File: src/rtl/selector_pkg.sv
// Shared types and constants for the multi-way registered selector.
// Also provides sel_width(), the select-field width for a given channel count.
package selector_pkg;

  localparam int SELECTOR_MAX_CHANNELS = 16;
  localparam int SELECTOR_RESET_DATA   = 0;

  typedef enum logic [0:0] {
    CAP_EMPTY = 1'b0,
    CAP_FULL  = 1'b1
  } cap_state_e;

  // A two-way selector still needs one control bit, hence the floor of 1.
  function automatic int sel_width(input int channels);
    if (channels <= 2) begin
      return 1;
    end else begin
      return $clog2(channels);
    end
  endfunction

endpackage

File: src/rtl/multi_way_selector_reg_if.sv
// Producer/consumer bundle of the multi-way registered selector.
// The slave modport is the selector side; master is the producer/consumer side.
interface multi_way_selector_reg_if
  import selector_pkg::*;
#(
  parameter int WIDTH    = 32,
  parameter int CHANNELS = 4
);
  localparam int SEL_W = sel_width(CHANNELS);

  logic [CHANNELS*WIDTH-1:0] DataInputs;
  logic [SEL_W-1:0]          Control;
  logic                      InValid;
  logic                      InReady;
  logic                      Flush;
  logic [WIDTH-1:0]          DataOutput;
  logic [SEL_W-1:0]          OutChannel;
  logic                      OutValid;
  logic                      OutReady;
  logic                      SelectError;

  modport slave (
    input  DataInputs, Control, InValid, Flush, OutReady,
    output InReady, DataOutput, OutChannel, OutValid, SelectError
  );

  modport master (
    output DataInputs, Control, InValid, Flush, OutReady,
    input  InReady, DataOutput, OutChannel, OutValid, SelectError
  );

endinterface

File: src/rtl/selector_capture_stage.sv
// One-entry payload register (data + channel) with the valid/ready/flush FSM.
// Flush outranks a same-cycle accept; reset outranks everything.
module selector_capture_stage
  import selector_pkg::*;
#(
  parameter int WIDTH = 32,
  parameter int SEL_W = 2
) (
  input  logic             clk,
  input  logic             rst,
  input  logic             in_valid,
  output logic             in_ready,
  input  logic             flush,
  input  logic [WIDTH-1:0] in_data,
  input  logic [SEL_W-1:0] in_chan,
  output logic [WIDTH-1:0] out_data,
  output logic [SEL_W-1:0] out_chan,
  output logic             out_valid,
  input  logic             out_ready
);

  cap_state_e               state_r;
  cap_state_e               state_s;
  logic                     load_s;
  logic                     accept_s;
  logic                     drain_s;
  logic [WIDTH+SEL_W-1:0]   payload_r;

  // Ready never looks at in_valid, so no valid->ready loop can form upstream.
  assign in_ready  = (state_r == CAP_EMPTY) | out_ready;
  assign accept_s  = in_valid & in_ready;
  assign drain_s   = (state_r == CAP_FULL) & out_ready;
  assign out_valid = (state_r == CAP_FULL);
  assign out_data  = payload_r[SEL_W +: WIDTH];
  assign out_chan  = payload_r[SEL_W-1:0];

  // State register.
  always_ff @(posedge clk) begin
    if (rst) begin
      state_r <= CAP_EMPTY;
    end else begin
      state_r <= state_s;
    end
  end

  // Next state and payload load enable.
  always_comb begin
    state_s = state_r;
    load_s  = 1'b0;
    case (state_r)
      CAP_EMPTY: begin
        if (accept_s && !flush) begin
          state_s = CAP_FULL;
          load_s  = 1'b1;
        end else begin
          state_s = CAP_EMPTY;
        end
      end
      CAP_FULL: begin
        if (flush) begin
          state_s = CAP_EMPTY;
        end else if (accept_s) begin
          state_s = CAP_FULL;
          load_s  = 1'b1;
        end else if (drain_s) begin
          state_s = CAP_EMPTY;
        end else begin
          state_s = CAP_FULL;
        end
      end
      default: begin
        state_s = CAP_EMPTY;
      end
    endcase
  end

  // Payload holds its last value after drain or flush; only a load changes it.
  always_ff @(posedge clk) begin
    if (rst) begin
      payload_r <= (WIDTH+SEL_W)'(SELECTOR_RESET_DATA);
    end else if (load_s) begin
      payload_r <= {in_data, in_chan};
    end else begin
      payload_r <= payload_r;
    end
  end

endmodule

File: src/rtl/multi_way_selector_reg.sv
// N-way, W-bit selector with a one-entry registered output and valid/ready handshake.
// Define SELECTOR_RANGE_CHECK_EN to build the sticky out-of-range SelectError flag.
module multi_way_selector_reg
  import selector_pkg::*;
#(
  parameter int WIDTH    = 32,
  parameter int CHANNELS = 4
) (
  input  logic                      CLK,
  input  logic                      Reset,
  multi_way_selector_reg_if.slave   bus
);

  localparam int SEL_W = sel_width(CHANNELS);

  logic [WIDTH-1:0] sel_data_s;
  logic             in_ready_s;

  // N:1 mux; a Control value with no matching channel yields all-zero data.
  always_comb begin
    sel_data_s = WIDTH'(SELECTOR_RESET_DATA);
    for (int k = 0; k < CHANNELS; k++) begin
      sel_data_s = (bus.Control == SEL_W'(k)) ? bus.DataInputs[k*WIDTH +: WIDTH] : sel_data_s;
    end
  end

  selector_capture_stage #(
    .WIDTH (WIDTH),
    .SEL_W (SEL_W)
  ) u_capture (
    .clk       (CLK),
    .rst       (Reset),
    .in_valid  (bus.InValid),
    .in_ready  (in_ready_s),
    .flush     (bus.Flush),
    .in_data   (sel_data_s),
    .in_chan   (bus.Control),
    .out_data  (bus.DataOutput),
    .out_chan  (bus.OutChannel),
    .out_valid (bus.OutValid),
    .out_ready (bus.OutReady)
  );

  assign bus.InReady = in_ready_s;

`ifdef SELECTOR_RANGE_CHECK_EN
  localparam logic [SEL_W:0] CHANNELS_LIM = (SEL_W+1)'(CHANNELS);

  logic accept_s;
  logic out_of_range_s;
  logic select_error_r;

  assign accept_s       = bus.InValid & in_ready_s;
  assign out_of_range_s = ({1'b0, bus.Control} >= CHANNELS_LIM);

  // Sticky error: set on an out-of-range accept, cleared only by Reset (not Flush).
  always_ff @(posedge CLK) begin
    if (Reset) begin
      select_error_r <= 1'b0;
    end else if (accept_s && out_of_range_s) begin
      select_error_r <= 1'b1;
    end else begin
      select_error_r <= select_error_r;
    end
  end

  assign bus.SelectError = select_error_r;
`else
  assign bus.SelectError = 1'b0;
`endif

endmodule

File: src/flat_wrapper.sv
// flat-port wrapper written by rule: the top's interface ports become plain ports
module multi_way_selector_reg_flat import selector_pkg::*;
#(
  parameter int WIDTH    = 32,
  parameter int CHANNELS = 4
)
  (CLK, Reset, bus_DataInputs, bus_Control, bus_InValid, bus_Flush, bus_OutReady, bus_InReady, bus_DataOutput, bus_OutChannel, bus_OutValid, bus_SelectError);
  multi_way_selector_reg_if #(.WIDTH(WIDTH), .CHANNELS(CHANNELS)) bus_i ();
  input  logic CLK;
  input  logic Reset;
  input wire logic [$bits(bus_i.DataInputs)-1:0] bus_DataInputs;
  input wire logic [$bits(bus_i.Control)-1:0] bus_Control;
  input wire logic [$bits(bus_i.InValid)-1:0] bus_InValid;
  input wire logic [$bits(bus_i.Flush)-1:0] bus_Flush;
  input wire logic [$bits(bus_i.OutReady)-1:0] bus_OutReady;
  output wire logic [$bits(bus_i.InReady)-1:0] bus_InReady;
  output wire logic [$bits(bus_i.DataOutput)-1:0] bus_DataOutput;
  output wire logic [$bits(bus_i.OutChannel)-1:0] bus_OutChannel;
  output wire logic [$bits(bus_i.OutValid)-1:0] bus_OutValid;
  output wire logic [$bits(bus_i.SelectError)-1:0] bus_SelectError;
  assign bus_i.DataInputs = bus_DataInputs;
  assign bus_i.Control = bus_Control;
  assign bus_i.InValid = bus_InValid;
  assign bus_i.Flush = bus_Flush;
  assign bus_i.OutReady = bus_OutReady;
  assign bus_InReady = bus_i.InReady;
  assign bus_DataOutput = bus_i.DataOutput;
  assign bus_OutChannel = bus_i.OutChannel;
  assign bus_OutValid = bus_i.OutValid;
  assign bus_SelectError = bus_i.SelectError;
  multi_way_selector_reg #(.WIDTH(WIDTH), .CHANNELS(CHANNELS)) u_core (.CLK(CLK), .Reset(Reset), .bus(bus_i));
endmodule
File: config.mk
export PLATFORM = asap7
export DESIGN_NAME = multi_way_selector_reg_flat
export DESIGN_NICKNAME = d
export VERILOG_FILES = /design/src/rtl/selector_pkg.sv /design/src/rtl/multi_way_selector_reg_if.sv /design/src/rtl/selector_capture_stage.sv /design/src/rtl/multi_way_selector_reg.sv /design/src/flat_wrapper.sv
export SDC_FILE = /design/constraint.sdc
export NUM_CORES = 1
export LEC_CHECK = 0
export BUFFER_PORTS_ARGS = -buffer_cell BUFx4_ASAP7_75t_R
export CAP_MARGIN = 10
export CORE_UTILIZATION = 47
export CORNER = BC
export DETAILED_ROUTE_END_ITERATION = 12
export GPL_TIMING_DRIVEN = 0
export PLACE_DENSITY = 0.83
export SLEW_MARGIN = 30
export SYNTH_ARGS = -nofsm -noshare
export SYNTH_HDL_FRONTEND = slang
export SYNTH_SLANG_ARGS = --single-unit
File: constraint.sdc
# times in ps, capacitances in fF
create_clock -name CLK -period 160 [get_ports CLK]
set_input_delay 8 -clock CLK [delete_from_list [all_inputs] [get_ports CLK]]
set_output_delay 8 -clock CLK [all_outputs]
set_load 1 [all_outputs]
# After elaboration in Yosys (flattened, before gate mapping)
# Index checks and enable logic that the tools add are counted.
# op_classes
n_reduce_logical	3
n_eq_ne	3
bitwise	4
n_mux	12
# op_table
operator	n
$mux 32	4
$mux 1	6
$eq 2x2->1 const B	2
$pmux 1 s2	2
$and 1x1->1	2
$eq 2x1->1 const B	1
$logic_not 2->1	1
$logic_and 1x1->1	1
$logic_not 1->1	1
$not 1->1	1
$or 1x1->1	1
# word_totals
in_bits	135
ff_bits	35

# Depth between registers and ports, before layout
# Gate-level depths: netlist of run 1.
# depth
ltp_word	6
depth_mapped	6
mapped_depth_nobuf	4

# By module
# From an unflattened synthesis of run 1, not the netlist that was laid out.
# unflattened
cells_unflattened	410
hier_area_um2	45.519
# by_module_without_submodules
module	n_inst	cells_each	seq_area_each_um2	area_per_inst_um2
multi_way_selector_reg	1	247	0.000	23.620
selector_capture_stage	1	163	10.206	21.899

# Worst setup path after synthesis of run 1
# No wires, ideal clock.
# synth_timing
path_kind	register to register
startpoint	register u_core.u_capture.state_r (netlist: u_core.u_capture.out_valid)
endpoint	register u_core.u_capture.payload_r[10]
required_ps	144.6
slack_ps	8.0
setup_ps	15.4
t_arrival_ps	136.6
path_buffers	1
path_stages_with_launch	6
synth_period_minus_slack_ps	152.0
path_cell_list	DFFHQNx1 NOR2x1 OR3x1 BUFx2 OR4x1 NAND2x1
# synth_between
elab_chain_cells	6
word_cells_on_any_way	8
# synth_rtl
item	line	source
from (decl)	selector_capture_stage.sv:22	cap_state_e state_r;
from (signal assigned)	selector_capture_stage.sv:42	state_r <= state_s;
$not 1->1	selector_capture_stage.sv:30, selector_capture_stage.sv:50	
$or 1x1->1	selector_capture_stage.sv:30	assign in_ready = (state_r == CAP_EMPTY) | out_ready;
$and 1x1->1	selector_capture_stage.sv:31	assign accept_s = in_valid & in_ready;
$mux 1 or $logic_and 1x1->1 (tied branches)	selector_capture_stage.sv:62, selector_capture_stage.sv:52	
$mux 1, on equally long branches	selector_capture_stage.sv:60, selector_capture_stage.sv:52	
$pmux 1 s2 (*)	selector_capture_stage.sv:50	case (state_r)
to (signal assigned)	selector_capture_stage.sv:80	payload_r <= (WIDTH+SEL_W)'(SELECTOR_RESET_DATA);
to (signal assigned)	selector_capture_stage.sv:82	payload_r <= {in_data, in_chan};
to (signal assigned)	selector_capture_stage.sv:84	payload_r <= payload_r;
to (decl)	selector_capture_stage.sv:27	logic [WIDTH+SEL_W-1:0] payload_r;
# Mark *: on every way between the ends. The rest lies on a longest branch, timed or not.
# A chain may end at the register's enable or synchronous reset.

# Worst setup path after layout of run 1
# layout_timing
startpoint	register u_core.u_capture.state_r (netlist: u_core.u_capture.out_valid)
endpoint	register u_core.u_capture.payload_r[30]
# Same word-level chain as after synthesis.

==> impl_metrics.ini, run 1 <==
[setup_path]
worst_path_max_delay_cell = DFFHQNx1
reg2regPathDepth = 5
cp_max_fo = 10
ff2ff_setup_slack_ps = 4
cp.required_ps = 190
r2r-end = u_core.u_capture.payload_r[30]
critPathCaptureType = flop
cp.arrival_ps = 186
path_cells = NOR2x1 -> OR3x1 -> BUFx3 -> OR4x1 -> NAND2x1
worstSetupStartpoint = u_core.u_capture.out_valid
reg2reg_from = u_core.u_capture.out_valid
crit_path_end = u_core.u_capture.payload_r[30]
cpLargestDelayFamily = simple AND/OR/NAND/NOR gates
startpoint_type = flop
critPathMaxStageDelay_ps = 46
critical_path_class = reg -> reg
critical_path_buf_inv_count = 1
cp.depth = 5

[place]
hpwl_um = 943.9
post-place-ws_ps = -1.064
gp_congestion = 0.5451
placed_area_um2 = 58.80
portBuffers = 168

[synthesis]
synth.distinct_cells = 13
synth_top_area_share_pct = 25.69
yosysWarnings = 1
syn_area_per_cell_um2 = 0.1016
synth_top_cells_by_area = DFFHQNx1, OA211x2, NAND2x1
syn-cell-area_um2 = 39.73
yosysSeqAreaShare_pct = 25.69
ys_ff_latch = 35
yosys.area.top_type = DFFHQNx1
synth_nets = 526
synthCells = 391

[detailed_routing]
drt_iter0_markers = 82
avgViaCountPerCell = 6.234
first_pass_iters = 4
wirelength_mm = 1.151
wl_m3_um = 516
drcViolationCount = 0
wl_per_cell_um = 1.818
vias = 3946
routed-wl-m4_um = 134
wl_m2_um = 375
postRouteAntennaNets = 0

[global_route]
grt_pass1_vias = 4088
grt_overflow = 0
grt_usage_pct = 11.43
grt_first_pass_wirelength_mm = 1.813
grt_max_degree = 11

[timing]
rsz0062_at_grt = false
timing.slew.headroom_pct = 87.71
post-route-period-util_pct = 97.59
hold_ws_ps = 3.742
worst_slew_pin_slew_ps = 39.31
fin_skew_ps = 2.991
fmax_mhz = 6404
hold_violations = 0
worst_slack_ps = 3.854
finalMaxSlewViolations = 0
setup_viol = 0
min_period_ps = 156.1

[cts]
clkLatencyLatePin_ps = 38
cts_max_level = 2
clockBufferDepth = 2
cts_tree = built
cts_sinks = 35
root_buffer = BUFx2
cts_setup_buffers = 0
clk_pin_slew_ps = 23
cts_inserted_buffers = 5

[floorplan]
fp.coreArea_um2 = 81.31
chipHeight_um = 11.19
fp-row-count = 33
top_level_ports = 172
start_util_pct = 48.86
dieArea_um2 = 125.3
die_w_um = 11.19

[power_and_ir_drop]
p_leak_nw = 38.08
p_per_area_nw_per_um2 = 15120
power_w = 0.0008990
vdd.ir_drop.worst_mv = 4.753

[cells_and_area]
antenna_cells = 0
drive_gt1_share_pct = 51.32
finalInstanceArea_um2 = 59.44
syn_to_final_growth_pct = 49.62
final_util_pct = 73.10
nNetsFinal = 703

[status]
status = completed

[min_path]
hold_class = in -> reg

[flow_run]
cap_viol_max_count = 0
-- layout make-up --
class / instances / area [um2]
well taps: 66 / 1.925
clock buffers: 6 / 0.4374
repair buffers: 170 / 17.29
plain buffers: 33 / 2.858
fillers: 466 / 21.87
tie cells: 1 / 0.04374
multi-input cells: 218 / 22.13
flip-flops and latches: 35 / 10.21
inverters: 104 / 4.549
-- power by group --
group / switching (W) / total [W] / leakage (nW) / internal, W
Combinational: 0.000143 / 0.000377 / 32.1 / 0.000234
Sequential: 0.00000955 / 0.000365 / 5.69 / 0.000356
Clock: 0.000106 / 0.000156 / 0.261 / 0.0000504
Total: 0.000259 / 0.000899 / 38.1 / 0.000640
-- repair_timing --
item | CTS | global route
setup endpoints to repair | 2 | 19
hold buffers | 2 | 0
resized for setup | 0 | 3
hold endpoints to repair | 7 | 0
pin swaps | 0 | 1
-- synthesized netlist by cell type --
library cell and number:
INVx1 104, OR3x1 19, NOR2x1 1, OR4x1 18, NAND2x1 84, DFFHQNx1 35, BUFx4f 1, TIELOx1 1
OA211x2 82, BUFx3 4, BUFx2 24, BUFx6f 4, OAI21x1 14
-- cells in the final DEF, fill, tap and decap left out --
cell,netlist,final
BUFx6f,4,5
NAND2x1,84,84
DFFHQNx1,35,35
OAI21x1,14,14
OA211x2,82,82
INVx1,104,104
OR4x1,18,18
BUFx4,0,168
TIELOx1,1,1
BUFx2,24,30
OR3x1,19,19
BUFx3,4,6
NOR2x1,1,1
-- metrics by stage --
step | setup TNS, ps | instances
after floorplan | 0 | 391
after global placement | -1.705 | 625
after detailed placement | -3.209 | 625
after CTS | -0.2905 | 633
after global routing | 0 | 633
final | 0 | 633
-- routing by layer --
metal | vias to the layer above | GRT usage [%] | part of all wire (%)
M1 | 1618 | - | -
M2 | 1913 | 22.50 | 33
M3 | 286 | 22.12 | 45
M4 | 129 | 4.675 | 12
M5 | 0 | 6.912 | 11
M6 | 0 | 0 | 0
M7 | - | 0 | 0
-- how the worst min path moves through the flow --
stage / startpoint / endpoint / slack, ps / depth (start not counted)
3_3_place_gp: bus_InValid / u_core.u_capture.out_valid / 37 / 2
6_report: bus_Flush / u_core.u_capture.out_valid / 4 / 3
3_5_place_dp: bus_InValid / u_core.u_capture.out_valid / 38 / 2
4_1_cts: bus_OutReady / u_core.u_capture.out_valid / 3 / 3
5_1_grt: bus_Flush / u_core.u_capture.out_valid / 2 / 3
2_1_floorplan: bus_InValid / u_core.u_capture.out_valid / 19 / 1
-- flip-flops by register name, indices dropped and copies added, names as in the netlist --
name                        flops
u_core.u_capture.payload_r     34
u_core.u_capture.out_valid      1
-- cell families (layout without fill, tap and decap cells) --
| kind of cell | after synthesis | count (layout) | synth area share (%) |
|---|---|---|---|
| flip-flops | 35 | 35 | 25.69 |
| other | 1 | 1 | 0.1101 |
| AO/OA/AOI/OAI | 96 | 96 | 28.18 |
| AND/OR/NAND/NOR | 122 | 122 | 27.52 |
| buffers and inverters | 137 | 313 | 18.50 |
-- worst register-to-register path: cells and delay by family (launching register included) --
family	cells	stage delay, ps
simple gates	4	81
flops	1	46
buf+inv	1	21
(Power assumes the default switching activity.)
==> run 2: changes to the inputs <==
--- a/config.mk
+++ b/config.mk
@@ -5,13 +5,14 @@
 export SDC_FILE = /design/constraint.sdc
 export NUM_CORES = 1
 export LEC_CHECK = 0
+export ABC_CLOCK_PERIOD_IN_PS = 160
 export BUFFER_PORTS_ARGS = -buffer_cell BUFx4_ASAP7_75t_R
 export CAP_MARGIN = 10
-export CORE_UTILIZATION = 47
+export CORE_UTILIZATION = 45
 export CORNER = BC
 export DETAILED_ROUTE_END_ITERATION = 12
 export GPL_TIMING_DRIVEN = 0
-export PLACE_DENSITY = 0.83
+export PLACE_DENSITY = 0.8
 export SLEW_MARGIN = 30
 export SYNTH_ARGS = -nofsm -noshare
 export SYNTH_HDL_FRONTEND = slang
==> run 2 against run 1 <==
Effect of this change: sequential share of layout area fell by 0.11 points; power rose by 4.0%; clock power increased by 22%; critical path depth unchanged; sequential power about the same; clock skew down 0.69 ps; global-route usage fell by 0.084 points; sequential cell count unchanged; via count grew 0.91%; die area up 3.6%; largest cell class unchanged; largest power group unchanged.
==> impl_metrics.ini, run 2 (same netlist as run 1, synthesis figures left out) <==
[global_route]
grt_first_pass_wirelength_mm = 1.840
grt_usage_pct = 11.35
grt_max_degree = 11
grt_overflow = 0
grt_pass1_vias = 4032

[cts]
cts_tree = built
clockBufferDepth = 2
clk_pin_slew_ps = 24
cts_max_level = 2
root_buffer = BUFx2
cts_sinks = 35
cts_inserted_buffers = 5
clkLatencyLatePin_ps = 37

[detailed_routing]
drcViolationCount = 0
drt_iter0_markers = 81
avgViaCountPerCell = 6.241
wirelength_mm = 1.168
wl_per_cell_um = 1.831
first_pass_iters = 4
vias = 3982
postRouteAntennaNets = 0

[timing]
post-route-period-util_pct = 98.67
min_period_ps = 157.9
worst_slack_ps = 2.127
fmax_mhz = 6334
fin_skew_ps = 2.305
setup_viol = 0
rsz0062_at_grt = true
hold_violations = 0
timing.slew.headroom_pct = 87.74
finalMaxSlewViolations = 0
worst_slew_pin_slew_ps = 39.22

[floorplan]
start_util_pct = 46.33
top_level_ports = 172
die_w_um = 11.40
fp-row-count = 34
fp.coreArea_um2 = 85.76
dieArea_um2 = 129.9
chipHeight_um = 11.40

[status]
status = completed

[cells_and_area]
final_util_pct = 69.76
layout.cells.most_common_list = BUFx4, INVx1, NAND2x1
final_common_cell = BUFx4
drive_gt1_share_pct = 51.58
largest_reg_flops = 34
syn_to_final_growth_pct = 50.57
antenna_cells = 0
largest-register = u_core.u_capture.payload_r
nNetsFinal = 704

[flow_run]
cap_viol_max_count = 0

[power_and_ir_drop]
p_leak_nw = 38.35
power_w = 0.0009349
p_seq_share_pct = 39.1
pwr-share-comb_pct = 40.5
p_sw_w = 0.0002644
p_per_area_nw_per_um2 = 15630
p_int_w = 0.0006704
p_clk_share_pct = 20.4
vdd.ir_drop.worst_mv = 4.964
swShare_pct = 28.28

[min_path]
hold_class = in -> reg

[setup_path]
critPathCaptureType = flop
cp_max_fo = 10
startpoint_type = flop
cp.arrival_ps = 188
cp.required_ps = 190
critical_path_class = reg -> reg

[place]
hpwl_um = 965.5
portBuffers = 168
post-place-ws_ps = -1.595
gp_congestion = 0.5595
==> run 2: cell count changes in the layout (fill, tap and decap cells not counted), sizes merged <==
cell,delta
BUF,+3
==> run 2: power groups by stage <==
| stage | sequential [W] | combinational, W | clock, W |
|---|---|---|---|
| floorplan | 0.000377 | 0.000195 | 0 |
| global placement | 0.000378 | 0.000373 | 0 |
| detailed placement | 0.000378 | 0.000376 | 0 |
| CTS | 0.000365 | 0.000378 | 0.000193 |
| global route | 0.000367 | 0.000394 | 0.000203 |
| finish | 0.000365 | 0.000378 | 0.000191 |
==> run 2: through the flow <==
| step | setup TNS [ps] | std cells | cell area, um2 | hold WS [ps] |
|---|---|---|---|---|
| floorplan | 0 | 391 | 39.73 | 19.08 |
| global placement | -1.357 | 627 | 58.86 | 36.98 |
| detailed placement | -13.96 | 627 | 58.86 | 37.40 |
| CTS | 0 | 637 | 59.71 | 1.191 |
| global route | -13.63 | 638 | 59.82 | 1.211 |
| finish | 0 | 638 | 59.82 | 2.538 |
==> run 2: critical path: stages, from the launching register on <==
cell	delay [ps]
DFFHQNx1	47
NOR2x1	15
OR3x1	25
BUFx3	20
OR4x1	29
NAND2x1	11
==> run 2: final timing paths <==
path                                                    start                        endpoint  slack (ps)  depth (start not counted)
worst max-delay path               u_core.u_capture.out_valid  u_core.u_capture.payload_r[32]           2                          5
worst min-delay path                                bus_Flush      u_core.u_capture.out_valid           3                          3
worst max register to register     u_core.u_capture.out_valid  u_core.u_capture.payload_r[32]           2                          5
worst min register to register  u_core.u_capture.payload_r[3]   u_core.u_capture.payload_r[3]          43                          2
==> run 2: metal layers <==
metal	wire length [um]	part of all wire, %	GRT usage (%)
M6	0	0	0
M2	389	33	22.92
M7	0	0	0
M4	135	12	4.312
M3	510	44	21.59
M5	132	11	6.987
==> run 2: area by class of cell <==
class,instances,area (um2)
Clock buffer,8,0.6707
Timing Repair Buffer,171,17.38
Tie cell,1,0.04374
Inverter,104,4.549
Multi-Input combinational cell,218,22.13
Sequential cell,35,10.21
Buffer,33,2.858
Tap cell,68,1.983
Fill cell,514,25.94
==> run 2: repair_timing <==
item	4_1_cts	5_1_grt
setup buffers	0	1
pin swaps	0	1
setup endpoints to repair	9	21
hold buffers	2	0
gates resized for setup	2	1
endpoints found under the hold margin	7	0
==> run 3: changes to the inputs <==
--- a/config.mk
+++ b/config.mk
@@ -6,8 +6,8 @@
 export NUM_CORES = 1
 export LEC_CHECK = 0
 export ABC_CLOCK_PERIOD_IN_PS = 160
-export BUFFER_PORTS_ARGS = -buffer_cell BUFx4_ASAP7_75t_R
-export CAP_MARGIN = 10
+export BUFFER_PORTS_ARGS = -buffer_cell BUFx2_ASAP7_75t_R
+export CAP_MARGIN = 30
 export CORE_UTILIZATION = 45
 export CORNER = BC
 export DETAILED_ROUTE_END_ITERATION = 12
==> run 3 against run 2 <==
Effect of this change: sequential power barely moved; routed wire length fell by 2.5%; critical endpoint is now u_core.u_capture.payload_r[24]; global-route usage fell by 0.54 points; hold slack improved by 4.0 ps; maximum frequency rose by 1.1%; die area did not move; critical path depth did not move; highest routed layer unchanged; via count rose by 2.5%.
==> impl_metrics.ini, run 3 (same netlist as run 1, synthesis figures left out) <==
[timing]
worst_slew_pin_slew_ps = 39.69
rsz0062_at_grt = true
min_period_ps = 156.1
fmax_mhz = 6406
post-route-period-util_pct = 97.56
hold_ws_ps = 6.511
hold_violations = 0
fin_skew_ps = 2.687
setup-tns-final_ps = 0
setup_viol = 0
finalMaxSlewViolations = 0
timing.slew.headroom_pct = 87.60

[floorplan]
dieArea_um2 = 129.9
chipHeight_um = 11.40
fp-row-count = 34
start_util_pct = 46.33
top_level_ports = 172
die_w_um = 11.40
fp.coreArea_um2 = 85.76

[detailed_routing]
postRouteAntennaNets = 0
avgViaCountPerCell = 6.395
wirelength_mm = 1.139
routed-wl-m4_um = 133
drt_iter0_markers = 83
first_pass_iters = 4
wl_m3_um = 513
vias = 4080
wl_m2_um = 390
drcViolationCount = 0
wl_per_cell_um = 1.785

[cts]
cts_sinks = 35
root_buffer = BUFx2
cts_tree = built
clk_pin_slew_ps = 24
clockBufferDepth = 2
clkLatencyLatePin_ps = 37
cts_setup_buffers = 0
cts_inserted_buffers = 5
cts_max_level = 2

[cells_and_area]
layout.cells.most_common_list = BUFx2, INVx1, NAND2x1
antenna_cells = 0
syn_to_final_growth_pct = 38.39
final_common_cell = BUFx2
finalInstanceArea_um2 = 54.98
nNetsFinal = 704
drive_gt1_share_pct = 51.58
largest_reg_flops = 34
largest-register = u_core.u_capture.payload_r

[setup_path]
critical_path_class = reg -> reg
reg2regPathDepth = 5
cp_max_fo = 10
reg2reg_from = u_core.u_capture.out_valid
crit_path_end = u_core.u_capture.payload_r[24]
cp.required_ps = 190
startpoint_type = flop
cp.arrival_ps = 186
r2r-end = u_core.u_capture.payload_r[24]
ff2ff_setup_slack_ps = 4
worstSetupStartpoint = u_core.u_capture.out_valid
critPathCaptureType = flop

[place]
hpwl_um = 932.8
gp_congestion = 0.5418
portBuffers = 168
placed_area_um2 = 53.96

[global_route]
grt_pass1_vias = 4170
grt_usage_pct = 10.81
grt_first_pass_wirelength_mm = 1.769
grt_overflow = 0
grt_max_degree = 11

[status]
status = completed

[power_and_ir_drop]
p_per_area_nw_per_um2 = 16300
p_leak_nw = 32.92
vdd.ir_drop.worst_mv = 5.137
power_w = 0.0008961

[flow_run]
cap_viol_max_count = 0

[min_path]
hold_class = in -> reg
run 3: cell types whose count changed in the layout (fill, tap and decap cells not counted):
cell    delta
BUFx12     +1
BUFx2    +170
BUFx3      -1
BUFx4    -168
BUFx4f     -2
run 3: stage by stage:
stage | std cells | worst slack [ps] | utilization, %
CTS | 638 | 3.044 | 64.08
detailed placement | 627 | -1.423 | 62.92
finish | 638 | 3.900 | 64.11
global placement | 627 | -0.6897 | 62.92
global route | 638 | -1.033 | 64.11
floorplan | 391 | 8.039 | -
run 3: worst min path at each step:
stage / startpoint / to / slack, ps / depth (start not counted)
2_1_floorplan: bus_InValid / u_core.u_capture.out_valid / 19 / 1
3_3_place_gp: bus_InValid / u_core.u_capture.out_valid / 32 / 2
3_5_place_dp: bus_InValid / u_core.u_capture.out_valid / 33 / 2
4_1_cts: bus_DataInputs[31] / u_core.u_capture.payload_r[33] / 6 / 5
5_1_grt: bus_DataInputs[16] / u_core.u_capture.payload_r[18] / 5 / 5
6_report: bus_DataInputs[16] / u_core.u_capture.payload_r[18] / 7 / 5
run 3: repair_timing:
item,4_1_cts,5_1_grt
hold buffers,3,0
pin swaps,0,1
setup endpoints to repair,7,23
hold endpoints to repair,7,0
resized for setup,2,1
run 3: layout make-up:
class / count / area [um2]
timing repair buffer: 171 / 12.47
inverter: 104 / 4.549
multi-input combinational: 218 / 22.13
tie: 1 / 0.04374
sequential: 35 / 10.21
buffer: 33 / 2.858
clock buffer: 8 / 0.7436
fill: 497 / 30.78
tap: 68 / 1.983
run 3: where the power goes:
group | switching, W | leakage, nW | internal, W
clock network | 0.000110 | 0.533 | 0.000100
registers | 0.00000947 | 5.69 | 0.000356
logic | 0.000144 | 26.7 | 0.000177
run 3: critical path: stages (launching register included):
cell      delay, ps
DFFHQNx1         46
NOR2x1           14
OR3x1            25
BUFx3            20
OR4x1            29
NAND2x1          10
run 3: per-layer routing:
layer	share of wire, %	up-vias	global-route usage, %
M5	9.0	0	5.166
M3	45	311	21.46
M4	12	116	4.152
M6	0	0	0
M2	34	2031	22.06
M7	0	-	0
M1	-	1622	-
